This run uses the ASAP7 PDK with modified .lib files. The gates' delay, capacitance and power values were changed, so the results differ from those of the original ASAP7. The other PDK files (.lef, .gds, wire RC) are unchanged.

**src/rtl/bram_arbiter_pkg.sv**
```systemverilog
// Shared types for the two-port BRAM arbiter: requester identity and read-tag format.
package bram_arbiter_pkg;

    // Owner bit of a read tag: 0 = requester a, 1 = requester b.
    typedef enum logic {
        OWNER_A = 1'b0,
        OWNER_B = 1'b1
    } owner_e;

    typedef struct packed {
        logic   valid;
        owner_e owner;
    } read_tag_t;

    localparam read_tag_t TAG_IDLE = '{valid: 1'b0, owner: OWNER_A};

endpackage

```
**src/rtl/bram_arbiter_rr.sv**
```systemverilog
// Two-input round-robin grant: a lone requester wins outright, a tie goes to
// whichever side was not granted most recently.
module rr_arbiter2
    import bram_arbiter_pkg::*;
(
    input  logic   req_a,
    input  logic   req_b,
    input  owner_e last_grant,
    output logic   gnt_a,
    output logic   gnt_b
);

    always_comb begin
        gnt_a = 1'b0;
        gnt_b = 1'b0;
        if (req_a && (!req_b || last_grant == OWNER_B)) begin
            gnt_a = 1'b1;
        end else if (req_b) begin
            gnt_b = 1'b1;
        end
    end

endmodule

```
**src/rtl/bram_arbiter.sv**
```systemverilog
// Arbitrates two requesters onto one single-port BRAM with zero-wait acks,
// round-robin on ties, and in-order read-data return two cycles after ack.
module bram_arbiter
    import bram_arbiter_pkg::*;
#(
    parameter int ADDRESS_BITWIDTH = 13,
    parameter int DATA_BITWIDTH    = 32
) (
    input  logic                        sys_clk,
    input  logic                        sys_rst_n,

    input  logic                        a_req,
    input  logic                        a_we,
    input  logic [ADDRESS_BITWIDTH-1:0] a_addr,
    input  logic [DATA_BITWIDTH-1:0]    a_wdata,
    output logic                        a_ack,
    output logic                        a_rvalid,
    output logic [DATA_BITWIDTH-1:0]    a_rdata,

    input  logic                        b_req,
    input  logic                        b_we,
    input  logic [ADDRESS_BITWIDTH-1:0] b_addr,
    input  logic [DATA_BITWIDTH-1:0]    b_wdata,
    output logic                        b_ack,
    output logic                        b_rvalid,
    output logic [DATA_BITWIDTH-1:0]    b_rdata,

    output logic                        mem_we,
    output logic [ADDRESS_BITWIDTH-1:0] mem_addr,
    output logic [DATA_BITWIDTH-1:0]    mem_din,
    input  logic [DATA_BITWIDTH-1:0]    mem_dout
);

    logic                        gnt_a;
    logic                        gnt_b;
    logic                        any_ack;
    logic                        sel_we;
    logic [ADDRESS_BITWIDTH-1:0] sel_addr;
    logic [DATA_BITWIDTH-1:0]    sel_wdata;

    logic                        mem_we_q,     mem_we_d;
    logic [ADDRESS_BITWIDTH-1:0] mem_addr_q,   mem_addr_d;
    logic [DATA_BITWIDTH-1:0]    mem_din_q,    mem_din_d;
    read_tag_t                   tag_q,        tag_d;
    logic                        a_rvalid_q,   a_rvalid_d;
    logic                        b_rvalid_q,   b_rvalid_d;
    owner_e                      last_grant_q, last_grant_d;

    rr_arbiter2 u_rr (
        .req_a      (a_req),
        .req_b      (b_req),
        .last_grant (last_grant_q),
        .gnt_a      (gnt_a),
        .gnt_b      (gnt_b)
    );

    // Acks are suppressed while reset is held so no operation is accepted then.
    assign a_ack   = gnt_a & sys_rst_n;
    assign b_ack   = gnt_b & sys_rst_n;
    assign any_ack = a_ack | b_ack;

    always_comb begin
        sel_we    = a_we;
        sel_addr  = a_addr;
        sel_wdata = a_wdata;
        if (b_ack) begin
            sel_we    = b_we;
            sel_addr  = b_addr;
            sel_wdata = b_wdata;
        end
    end

    always_comb begin
        mem_we_d     = 1'b0;
        mem_addr_d   = mem_addr_q;
        mem_din_d    = mem_din_q;
        last_grant_d = last_grant_q;
        tag_d        = TAG_IDLE;
        if (any_ack) begin
            mem_we_d     = sel_we;
            mem_addr_d   = sel_addr;
            mem_din_d    = sel_wdata;
            last_grant_d = a_ack ? OWNER_A : OWNER_B;
            tag_d.valid  = !sel_we;
            tag_d.owner  = a_ack ? OWNER_A : OWNER_B;
        end
        // Second tag stage is the rvalid flops themselves, aligned with mem_dout.
        a_rvalid_d = tag_q.valid && (tag_q.owner == OWNER_A);
        b_rvalid_d = tag_q.valid && (tag_q.owner == OWNER_B);
    end

    always_ff @(posedge sys_clk) begin
        if (!sys_rst_n) begin
            mem_we_q     <= 1'b0;
            mem_addr_q   <= '0;
            mem_din_q    <= '0;
            tag_q        <= TAG_IDLE;
            a_rvalid_q   <= 1'b0;
            b_rvalid_q   <= 1'b0;
            last_grant_q <= OWNER_B;
        end else begin
            mem_we_q     <= mem_we_d;
            mem_addr_q   <= mem_addr_d;
            mem_din_q    <= mem_din_d;
            tag_q        <= tag_d;
            a_rvalid_q   <= a_rvalid_d;
            b_rvalid_q   <= b_rvalid_d;
            last_grant_q <= last_grant_d;
        end
    end

    assign mem_we   = mem_we_q;
    assign mem_addr = mem_addr_q;
    assign mem_din  = mem_din_q;
    assign a_rvalid = a_rvalid_q;
    assign b_rvalid = b_rvalid_q;
    assign a_rdata  = mem_dout;
    assign b_rdata  = mem_dout;

endmodule

```
**config.mk**
```make
export PLATFORM = asap7
export DESIGN_NAME = bram_arbiter
export DESIGN_NICKNAME = d
export VERILOG_FILES = /design/src/rtl/bram_arbiter_pkg.sv /design/src/rtl/bram_arbiter_rr.sv /design/src/rtl/bram_arbiter.sv
export SDC_FILE = /design/constraint.sdc
export NUM_CORES = 1
export LEC_CHECK = 0
export BUFFER_PORTS_ARGS = -buffer_cell BUFx2_ASAP7_75t_R
export CAP_MARGIN = 20
export CORE_AREA = 1 1 10.4 10.6
export CORNER = TC
export CTS_CLUSTER_SIZE = 8
export DETAILED_ROUTE_END_ITERATION = 12
export DIE_AREA = 0 0 11.4 11.6
export GPL_ROUTABILITY_DRIVEN = 0
export PLACE_DENSITY_LB_ADDON = 0.08
export SYNTH_ARGS = -nofsm -noshare
export SYNTH_HDL_FRONTEND = slang
export SYNTH_SLANG_ARGS = --single-unit
export TC_NLDM_LIB_FILES = /design/modified/asap7sc7p5t_AO_RVT_TT_nldm_211120.lib /design/modified/asap7sc7p5t_INVBUF_RVT_TT_nldm_220122.lib /design/modified/asap7sc7p5t_OA_RVT_TT_nldm_211120.lib /design/modified/asap7sc7p5t_SIMPLE_RVT_TT_nldm_211120.lib /design/modified/asap7sc7p5t_SEQ_RVT_TT_nldm_220123.lib
```
**constraint.sdc**
```tcl
# times in ps, capacitances in fF
create_clock -name sys_clk -period 355 [get_ports sys_clk]
set_input_delay 17.75 -clock sys_clk [delete_from_list [all_inputs] [get_ports sys_clk]]
set_output_delay 17.75 -clock sys_clk [all_outputs]
set_load 1 [all_outputs]
```
**asap7_excerpts/config.mk**
```make
# Some lines of asap7/config.mk
# A value set with ?= is a default, which the design's own settings replace.
export DONT_USE_CELLS          = *x1p*_ASAP7* *xp*_ASAP7*
export DONT_USE_CELLS          += SDF* ICG*
export PLACE_DENSITY ?= 0.60
export MIN_ROUTING_LAYER       ?= M2
export MIN_CLK_ROUTING_LAYER   ?= M4
export MAX_ROUTING_LAYER       ?= M7
```
**asap7_excerpts/tech.lef**
```lef
# Some lines of asap7/lef/asap7_tech_1x_201209.lef
LAYER M2
  TYPE ROUTING ;
  DIRECTION HORIZONTAL ;
  WIDTH 0.018 ;
  PITCH 0.045 0.036 ;
END M2
LAYER M3
  TYPE ROUTING ;
  DIRECTION VERTICAL ;
  PITCH 0.036 ;
  WIDTH 0.018 ;
END M3
LAYER M4
  TYPE ROUTING ;
  DIRECTION HORIZONTAL ;
  PITCH 0.048 ;
  WIDTH 0.024 ;
END M4
LAYER M5
  TYPE ROUTING ;
  DIRECTION VERTICAL ;
  PITCH 0.048 ;
  WIDTH 0.024 ;
END M5
LAYER M6
  TYPE ROUTING ;
  DIRECTION HORIZONTAL ;
  PITCH 0.064 ;
  WIDTH 0.032 ;
END M6
LAYER M7
  TYPE ROUTING ;
  DIRECTION VERTICAL ;
  PITCH 0.064 ;
  WIDTH 0.032 ;
  TYPE ROUTING ;
  DIRECTION VERTICAL ;
END M7
# Some lines of asap7/lef/asap7sc7p5t_28_R_1x_220121a.lef
SITE asap7sc7p5t
  CLASS CORE ;
  SIZE 0.054 BY 0.270 ;
END asap7sc7p5t
```
**asap7_excerpts/setRC.tcl**
```tcl
# Some lines of asap7/setRC.tcl
# Resistance in kohm and capacitance in fF, per um of wire. Final timing uses extracted values instead.
set_layer_rc -layer M2 -resistance 4.62311E-02 -capacitance 1.84542E-01
set_layer_rc -layer M3 -resistance 3.63251E-02 -capacitance 1.53955E-01
set_layer_rc -layer M4 -resistance 2.03083E-02 -capacitance 1.89434E-01
set_layer_rc -layer M5 -resistance 1.93005E-02 -capacitance 1.71593E-01
set_layer_rc -layer M6 -resistance 1.18619E-02 -capacitance 1.76146E-01
set_layer_rc -layer M7 -resistance 1.25311E-02 -capacitance 1.47030E-01
set_wire_rc -signal -resistance 3.23151E-02 -capacitance 1.73323E-01
set_wire_rc -clock -resistance 5.13971E-02 -capacitance 1.44549E-01
```
**asap7_excerpts/modified/cells.lib**
```liberty
/* modified .lib (not the original values) */
/* Excerpt of the modified library that the flow read. Cells: for some kinds of gate, the type with
   the most total area after synthesis. Some cells of the worst setup path after synthesis are
   included. Some of that path's arcs have their delay table, with only the index points near the
   path's slews and loads. Where several tables fit an arc's edges, the slowest sets its delay;
   tables that set no delay on this path are left out. Further tables are examples, with their first
   few index points only. All files have the units and conditions of the first. Everything else is
   left out. */
/* /design/modified/asap7sc7p5t_AO_RVT_TT_nldm_211120.lib (modified) */
library (asap7sc7p5t_AO_RVT_TT_nldm_211120) {
  delay_model : table_lookup;
  capacitive_load_unit (1,ff);
  leakage_power_unit : "1pW";
  time_unit : "1ps";
  voltage_unit : "1V";
  input_threshold_pct_fall : 50;
  input_threshold_pct_rise : 50;
  nom_voltage : 0.7;
  output_threshold_pct_fall : 50;
  output_threshold_pct_rise : 50;
  slew_lower_threshold_pct_fall : 10;
  slew_lower_threshold_pct_rise : 10;
  slew_upper_threshold_pct_fall : 90;
  slew_upper_threshold_pct_rise : 90;
  lu_table_template (delay_template_7x7_x1) {
    variable_1 : input_net_transition;
    variable_2 : total_output_net_capacitance;
  }
  power_lut_template (power_template_7x7_x1) {
    variable_1 : input_transition_time;
    variable_2 : total_output_net_capacitance;
  }
  cell (AO221x2_ASAP7_75t_R) {
    area : 0.16038;
    leakage_power () {
      value : 198.449;
    }
    pin (Y) {
      direction : output;
      function : "(A1 * A2) + (B1 * B2) + (C)";
      timing () {
        related_pin : "C";
        timing_sense : positive_unate;
        timing_type : combinational;
        when : "(A1 * !A2 * !B1 * !B2)";
        cell_rise (delay_template_7x7_x1) {
          index_1 ("5, 10");
          index_2 ("1.44, 2.88");
          values ( \
            "14.4892, 16.9675", \
            "15.6961, 18.1742" \
          );
        }
      }
      internal_power () {
        related_pin : "C";
        when : "(!A1 * !A2 * !B1 * !B2)";
        rise_power (power_template_7x7_x1) {
          index_1 ("5, 10");
          index_2 ("1.44, 2.88, 5.76");
          values ( \
            "0.172087, 0.1798, 0.188029", \
            "0.170018, 0.177325, 0.185784" \
          );
        }
      }
    }
    pin (A1) {
      direction : input;
      capacitance : 0.447782;
      rise_capacitance : 0.441177;
      fall_capacitance : 0.447782;
    }
    pin (A2) {
      direction : input;
      capacitance : 0.415277;
      rise_capacitance : 0.413388;
      fall_capacitance : 0.415277;
    }
    pin (B1) {
      direction : input;
      capacitance : 0.491681;
      rise_capacitance : 0.491501;
      fall_capacitance : 0.491681;
    }
    pin (B2) {
      direction : input;
      capacitance : 0.46048;
      rise_capacitance : 0.46048;
      fall_capacitance : 0.455245;
    }
    pin (C) {
      direction : input;
      capacitance : 0.457219;
      rise_capacitance : 0.450972;
      fall_capacitance : 0.457219;
    }
  }
}
/* /design/modified/asap7sc7p5t_INVBUF_RVT_TT_nldm_220122.lib (modified) */
library (asap7sc7p5t_INVBUF_RVT_TT_nldm_211120) {
  lu_table_template (delay_template_7x7_x1) {
    variable_1 : input_net_transition;
    variable_2 : total_output_net_capacitance;
  }
  power_lut_template (power_template_7x7_x1) {
    variable_1 : input_transition_time;
    variable_2 : total_output_net_capacitance;
  }
  cell (BUFx2_ASAP7_75t_R) {
    area : 0.0729;
    leakage_power () {
      value : 144.612;
    }
    pin (Y) {
      direction : output;
      function : "A";
      internal_power () {
        related_pin : "A";
        rise_power (power_template_7x7_x1) {
          index_1 ("5, 10");
          index_2 ("1.44, 2.88, 5.76");
          values ( \
            "0.152938, 0.160252, 0.166856", \
            "0.14973, 0.156437, 0.163916" \
          );
        }
      }
    }
    pin (A) {
      direction : input;
      capacitance : 0.641135;
      rise_capacitance : 0.641135;
      fall_capacitance : 0.641076;
    }
  }
  cell (BUFx6f_ASAP7_75t_R) {
    area : 0.1458;
    pin (Y) {
      direction : output;
      function : "A";
      timing () {
        related_pin : "A";
        timing_sense : positive_unate;
        timing_type : combinational;
        cell_rise (delay_template_7x7_x1) {
          index_1 ("5, 10, 20, 40, 80");
          index_2 ("2.88, 5.76, 11.52, 23.04");
          values ( \
            "10.1353, 11.8062, 14.7404, 20.224", \
            "11.3297, 12.9971, 15.9355, 21.4187", \
            "13.6106, 15.2712, 18.1974, 23.6757", \
            "17.0501, 18.7616, 21.72, 27.2256", \
            "21.74, 23.5318, 26.5417, 32.0544" \
          );
        }
      }
    }
    pin (A) {
      direction : input;
      capacitance : 1.44344;
      rise_capacitance : 1.44203;
      fall_capacitance : 1.44344;
    }
  }
  cell (INVx1_ASAP7_75t_R) {
    area : 0.04374;
    leakage_power () {
      value : 90.5511;
    }
    pin (Y) {
      direction : output;
      function : "!A";
      timing () {
        related_pin : "A";
        timing_sense : negative_unate;
        timing_type : combinational;
        cell_rise (delay_template_7x7_x1) {
          index_1 ("5, 10");
          index_2 ("0.72, 1.44, 2.88");
          values ( \
            "4.55872, 6.49523, 10.2798", \
            "5.74158, 7.66649, 11.4265" \
          );
        }
      }
    }
    pin (A) {
      direction : input;
      capacitance : 0.570334;
      rise_capacitance : 0.570334;
      fall_capacitance : 0.570075;
    }
  }
}
/* /design/modified/asap7sc7p5t_OA_RVT_TT_nldm_211120.lib (modified) */
library (asap7sc7p5t_OA_RVT_TT_nldm_211120) {
  lu_table_template (delay_template_7x7_x1) {
    variable_1 : input_net_transition;
    variable_2 : total_output_net_capacitance;
  }
  cell (OAI21x1_ASAP7_75t_R) {
    area : 0.11664;
    leakage_power () {
      value : 126.077;
    }
    pin (Y) {
      direction : output;
      function : "(!A1 * !A2) + (!B)";
      timing () {
        related_pin : "A1";
        timing_sense : negative_unate;
        timing_type : combinational;
        cell_rise (delay_template_7x7_x1) {
          index_1 ("10, 20, 40");
          index_2 ("1.44, 2.88, 5.76");
          values ( \
            "8.54166, 11.8427, 18.3107", \
            "10.4533, 13.7659, 20.2254", \
            "13.6239, 17.5694, 24.1874" \
          );
        }
      }
    }
    pin (A1) {
      direction : input;
      capacitance : 0.956664;
      rise_capacitance : 0.956664;
      fall_capacitance : 0.943463;
    }
    pin (A2) {
      direction : input;
      capacitance : 0.819147;
      rise_capacitance : 0.819147;
      fall_capacitance : 0.819083;
    }
    pin (B) {
      direction : input;
      capacitance : 1.07559;
      rise_capacitance : 1.07375;
      fall_capacitance : 1.07559;
    }
  }
}
/* /design/modified/asap7sc7p5t_SIMPLE_RVT_TT_nldm_211120.lib (modified) */
library (asap7sc7p5t_SIMPLE_RVT_TT_nldm_211120) {
  lu_table_template (delay_template_7x7_x1) {
    variable_1 : input_net_transition;
    variable_2 : total_output_net_capacitance;
  }
  cell (AND4x1_ASAP7_75t_R) {
    area : 0.10206;
    leakage_power () {
      value : 80.1512;
    }
    pin (Y) {
      direction : output;
      function : "(A * B * C * D)";
      timing () {
        related_pin : "C";
        timing_sense : positive_unate;
        timing_type : combinational;
        cell_rise (delay_template_7x7_x1) {
          index_1 ("5, 10, 20");
          index_2 ("0.72, 1.44");
          values ( \
            "19.8034, 22.6334", \
            "20.5013, 23.3227", \
            "21.7416, 24.5613" \
          );
        }
      }
    }
    pin (A) {
      direction : input;
      capacitance : 0.612459;
      rise_capacitance : 0.611267;
      fall_capacitance : 0.612459;
    }
    pin (B) {
      direction : input;
      capacitance : 0.569097;
      rise_capacitance : 0.569097;
      fall_capacitance : 0.557404;
    }
    pin (C) {
      direction : input;
      capacitance : 0.565783;
      rise_capacitance : 0.565783;
      fall_capacitance : 0.552173;
    }
    pin (D) {
      direction : input;
      capacitance : 0.584812;
      rise_capacitance : 0.584812;
      fall_capacitance : 0.571446;
    }
  }
  cell (NAND2x1_ASAP7_75t_R) {
    area : 0.08748;
    leakage_power () {
      value : 151.451;
    }
    pin (Y) {
      direction : output;
      function : "(!A) + (!B)";
      timing () {
        related_pin : "A";
        timing_sense : negative_unate;
        timing_type : combinational;
        cell_rise (delay_template_7x7_x1) {
          index_1 ("5, 10, 20");
          index_2 ("0.72, 1.44");
          values ( \
            "8.09414, 10.4062", \
            "9.43215, 11.8201", \
            "12.2855, 14.6285" \
          );
        }
      }
    }
    pin (A) {
      direction : input;
      capacitance : 1.0991;
      rise_capacitance : 1.0991;
      fall_capacitance : 1.05891;
    }
    pin (B) {
      direction : input;
      capacitance : 1.09927;
      rise_capacitance : 1.09762;
      fall_capacitance : 1.09927;
    }
  }
  cell (NOR3x1_ASAP7_75t_R) {
    area : 0.16038;
    leakage_power () {
      value : 150.834;
    }
    pin (Y) {
      direction : output;
      function : "(!A * !B * !C)";
      timing () {
        related_pin : "A";
        timing_sense : negative_unate;
        timing_type : combinational;
        cell_rise (delay_template_7x7_x1) {
          index_1 ("5, 10, 20");
          index_2 ("0.72, 1.44, 2.88");
          values ( \
            "6.50598, 8.62728, 12.7478", \
            "7.46217, 9.6423, 13.7323", \
            "9.1639, 11.6711, 15.7785" \
          );
        }
      }
    }
    pin (A) {
      direction : input;
      capacitance : 1.30268;
      rise_capacitance : 1.30268;
      fall_capacitance : 1.29963;
    }
    pin (B) {
      direction : input;
      capacitance : 1.26543;
      rise_capacitance : 1.2147;
      fall_capacitance : 1.26543;
    }
    pin (C) {
      direction : input;
      capacitance : 1.22285;
      rise_capacitance : 1.16676;
      fall_capacitance : 1.22285;
    }
  }
  cell (OR2x2_ASAP7_75t_R) {
    area : 0.08748;
    leakage_power () {
      value : 132.164;
    }
    pin (Y) {
      direction : output;
      function : "(A) + (B)";
      timing () {
        related_pin : "A";
        timing_sense : positive_unate;
        timing_type : combinational;
        cell_rise (delay_template_7x7_x1) {
          index_1 ("5, 10, 20");
          index_2 ("1.44, 2.88");
          values ( \
            "12.1486, 14.3638", \
            "13.3069, 15.5326", \
            "15.518, 17.7149" \
          );
        }
      }
    }
    pin (A) {
      direction : input;
      capacitance : 0.440844;
      rise_capacitance : 0.431048;
      fall_capacitance : 0.440844;
    }
    pin (B) {
      direction : input;
      capacitance : 0.453065;
      rise_capacitance : 0.453065;
      fall_capacitance : 0.452016;
    }
  }
}
/* /design/modified/asap7sc7p5t_SEQ_RVT_TT_nldm_220123.lib (modified) */
library (asap7sc7p5t_SEQ_RVT_TT_nldm_220123) {
  lu_table_template (delay_template_7x7) {
    variable_1 : input_net_transition;
    variable_2 : total_output_net_capacitance;
  }
  power_lut_template (passive_power_template_7x1) {
    variable_1 : input_transition_time;
  }
  cell (DFFHQNx1_ASAP7_75t_R) {
    area : 0.2916;
    leakage_power () {
      value : 245.819;
    }
    pin (QN) {
      direction : output;
      function : "IQN";
      timing () {
        related_pin : "CLK";
        timing_sense : non_unate;
        timing_type : rising_edge;
        cell_fall (delay_template_7x7) {
          index_1 ("5, 10");
          index_2 ("2.88, 5.76");
          values ( \
            "58.3555, 70.6575", \
            "60.0763, 72.3787" \
          );
        }
      }
    }
    pin (CLK) {
      direction : input;
      capacitance : 0.536452;
      rise_capacitance : 0.536148;
      fall_capacitance : 0.536452;
      internal_power () {
        when : "(!D * !QN)";
        fall_power (passive_power_template_7x1) {
          index_1 ("5, 10");
          values ( \
            "0.361517, 0.359355" \
          );
        }
      }
    }
    pin (D) {
      direction : input;
      capacitance : 0.631469;
      rise_capacitance : 0.631469;
      fall_capacitance : 0.627948;
    }
    ff (IQN,IQNN) {
      clocked_on : "CLK";
      next_state : "!D";
    }
  }
}
```
(results with the modified .lib)
; ---- Cells and area after synthesis, for the excerpt's cell types
[synth_cells_by_type]
columns = cell_type, count, total_area_um2
row1 = DFFHQNx1, 51, 14.872
row2 = AO221x2, 39, 6.255
row3 = BUFx2, 79, 5.759
row4 = AND4x1, 45, 4.593
row5 = INVx1, 54, 2.362
row6 = BUFx6f, 5, 0.729
row7 = OAI21x1, 2, 0.233
row8 = NOR3x1, 1, 0.160
row9 = NAND2x1, 1, 0.087
row10 = OR2x2, 1, 0.087
row11 = other types (8), 20, 2.187
row12 = total, 298, 37.325

; ---- Slew, load and delay along the worst setup path after synthesis
; OpenSTA, ideal clock, no wires.
[synth_path_start]
kind = register to register
launch_clk_at_ps = 0.0
[synth_path_arcs]
columns = cell_type, arc, edge_in_out, input_slew_ps, fanout, load_cap_fF, cell_delay_ps
row1 = DFFHQNx1, CLK -> QN, rise -> fall, 0.0, 3, 2.94, 56.9
row2 = OAI21x1, A1 -> Y, fall -> rise, 35.0, 3, 2.65, 16.0
row3 = BUFx6f, A -> Y, rise -> rise, 20.4, 10, 8.26, 16.6
row4 = BUFx6f, A -> Y, rise -> rise, 11.4, 10, 5.66, 13.3
row5 = AND4x1, C -> Y, rise -> rise, 8.7, 1, 0.45, 19.3
row6 = AO221x2, C -> Y, rise -> rise, 8.4, 1, 0.63, 13.9
[synth_capture]
arrival_ps = 136.0
t_required_ps = 338.2
path_slack_ps = 202.2

(results with the modified .lib)
==> flow_summary_export.csv <==
group,metric,value,unit
sta,max_freq,4010,MHz
logic_synthesis,synth_top_area_cell,"DFFHQNx1",
outcome,status,"finished, final reports clean",
final_layout,area_delta_synth_final,45.1,%
final_layout,instances_no_fill,577,
floorplan,die_h,11.6,microns
logic_synthesis,yosysSeqAreaShare,39.8,%
clock_tree,insertion_delay,41,ps
logic_synthesis,synthDistinctLibCells,18,
final_layout,diodes,0,
clock_tree,cts_setup_buffers,0,
placed_design,dp_hpwl,628,microns
global_route,use_m2,16.6,%
logic_synthesis,synth_area_leaders,"DFFHQNx1 40%, AO221x2 17%, BUFx2 15%",
routing,m3WireLength,457,microns
hold_path,holdPathStages,4,
sta,totalNegativeSetupSlack,0,ps
global_route,overflow,0,
logic_synthesis,synth.avg_cell_area,0.125,sq um
sta,fin_crit,250,ps
hold_path,hold_path.class,"input pin to flop",
logic_synthesis,netlist_area,37.3,sq um
clock_tree,cts_tree,"done",
routing,wl_m4,86,microns
final_layout,post-route-cell-area,54.2,sq um
floorplan,die_w,11.4,microns
clock_tree,cts_inserted_buffers,5,
worst_setup_path,path_max_fanout,47,
worst_setup_path,r2r_cells,4,
floorplan,coreArea,88.3,sq um
worst_setup_path,reg2reg_from,"last_grant_q",
sta,grt_setup_unrepaired,"no",
worst_setup_path,critPathKind,"flop to output port",
clock_tree,cts_root_buf,"BUFx2",
worst_setup_path,required,337,ps
clock_tree,cts_max_level,2,
logic_synthesis,ys_warn_count,1,
placed_design,post-place-cells,427,
clock_tree,clk_pin_slew_worst_paths,34,ps
final_layout,drive_above_1_share,67.7,%
logic_synthesis,netlist.area_leader.share,39.8,%
pwr,leakagePower,48.8,nW
worst_setup_path,cp-startpoint,"last_grant_q",
clock_tree,cts_sinks,51,
global_route,top_usage_layer,"M3",
hold_path,worstHoldStart,"a_wdata[30]",
routing,drt_iter0_drc,155,
run,maxCapViolCount,0,
pwr,peakVddDrop,0.00191,V
routing,via_per_inst,6.23,
global_route,grt_max_degree,51,
routing,post_drt_wl_per_cell,1.68,microns
worst_setup_path,cp.arrival,232,ps
logic_synthesis,syn_nets,426,
sta,period_share,70.3,%
global_route,grtUsagem4,2.90,%
sta,final_hold_viol_count,0,
floorplan,ios,242,
pwr,power_density,5640,nW/um^2
routing,drtAntennaViolNets,0,
routing,wl_m2,334,microns
clock_tree,cts_buffer_depth,2,
worst_setup_path,endpoint_kind,"output port",
global_route,grt_pass1_wl,1470,microns
global_route,use_m3,17.2,%
logic_synthesis,postSynthCellCount,298,
sta,setup_viol,0,
hold_path,hold_path_end,"mem_din[30]",
sta,relSlewSlack,44.0,%
routing,drt-total-wl,968,microns
placed_design,port_buffers,145,
worst_setup_path,reg2reg_to,"mem_din[11]",
sta,worst-slew-pin-transition,179,ps
sta,skew,5.08,ps
global_route,grtUsageTotal,8.48,%
worst_setup_path,cp-start-kind,"flop",
final_layout,finalNetCount,635,
logic_synthesis,ys_ff_latch,51,
routing,drc,0,
floorplan,rows,35,
floorplan,dieArea,132,sq um
routing,vias,3597,
sta,maxSlewViolCount,0,
worst_setup_path,reg2reg_slack,129,ps
routing,drt_first_pass_iters,4,
floorplan,start_util,42.3,%
placed_design,placed_cell_area,43.2,sq um
global_route,first_global_vias,3455,
## logic make-up after synthesis
| family | share of synthesized area (%) |
|---|---|
| DFF | 39.8 |
| AOI/OAI and AO/OA | 20.4 |
| buffers and inverters | 25.0 |
| and+or+nand+nor | 14.8 |
## what timing repair did
action | 4_1_cts | 5_1_grt
gates resized for setup | 0 | 0
hold buffers | 102 | 41
endpoints found under the hold margin | 48 | 15
## critical path, cell delays in order, from the launching register on
cell and delay (ps):
DFFHQNx1 69, OAI21x1 9, INVx1 75, BUFx2 31
## metal layers
metal	share of wire (%)	up-vias
M3	47	254
M4	8.9	163
M2	35	1771
M6	0.10	0
M7	0	-
M1	-	1400
M5	9.1	9
## registers in the layout, summed over array words and instances, names as in the netlist
register      cells
b_rvalid          1
last_grant_q      1
mem_din          32
a_rvalid          1
mem_we            1
mem_addr         13
tag_q             2
## synthesized netlist by cell type
library cell,n
NOR3x1,1
DFFHQNx1,51
AND3x1,2
OA211x2,1
AO221x2,39
INVx1,54
BUFx2,79
AOI21x1,1
BUFx6f,5
OAI21x1,2
BUFx3,4
NOR2x1,1
AO221x1,6
NAND2x1,1
AND2x2,4
AND4x1,45
BUFx4f,1
OR2x2,1
## metrics by stage
step / power (mW) / hold slack (ps) / utilization [%] / setup WS [ps]
detailed placement: 0.207 / 25.3 / 49.0 / 120
CTS: 0.298 / -12.0 / 58.0 / 103
global placement: 0.207 / 24.7 / 49.0 / 120
global route: 0.317 / 0.0605 / 61.4 / 94.0
floorplan: 0.186 / 11.6 / - / 202
finish: 0.305 / 2.35 / 61.4 / 105
## how the worst max path moves through the flow
stage,cells after the start,slack (ps),endpoint
after global placement,5,120,mem_din[31]
after global routing,3,94,b_ack
after CTS,3,103,b_ack
final,3,105,b_ack
after floorplan,5,202,mem_addr[10]
after detailed placement,5,120,mem_din[31]
## placed cells by master, fill, tap and decap left out
master	count
AND2x2	4
BUFx2	293
BUFx3	3
NOR3x1	1
AND4x1	45
NOR2x1	1
INVx2	1
DFFHQNx1	51
AO221x1	6
AND3x1	2
INVx3	1
AOI21x1	1
OA211x2	1
OAI21x1	2
INVx1	54
NAND2x1	1
OR2x2	1
AO221x2	39
## cell type report
class                           instances  area [sq um]
Clock inverter                          2         0.131
Timing Repair Buffer                  291          21.3
Clock buffer                            5         0.365
Sequential cell                        51          14.9
Tap cell                               70          2.04
Inverter                               54          2.36
Fill cell                             540          34.1
Multi-Input combinational cell        104          13.1
## power by group
group          leakage, nW  switching [mW]  internal, mW
Clock                0.588          0.0576        0.0146
Sequential            12.4         0.00426         0.118
Combinational         35.8          0.0473        0.0640
No activity file was read; power rests on OpenSTA's default activity.
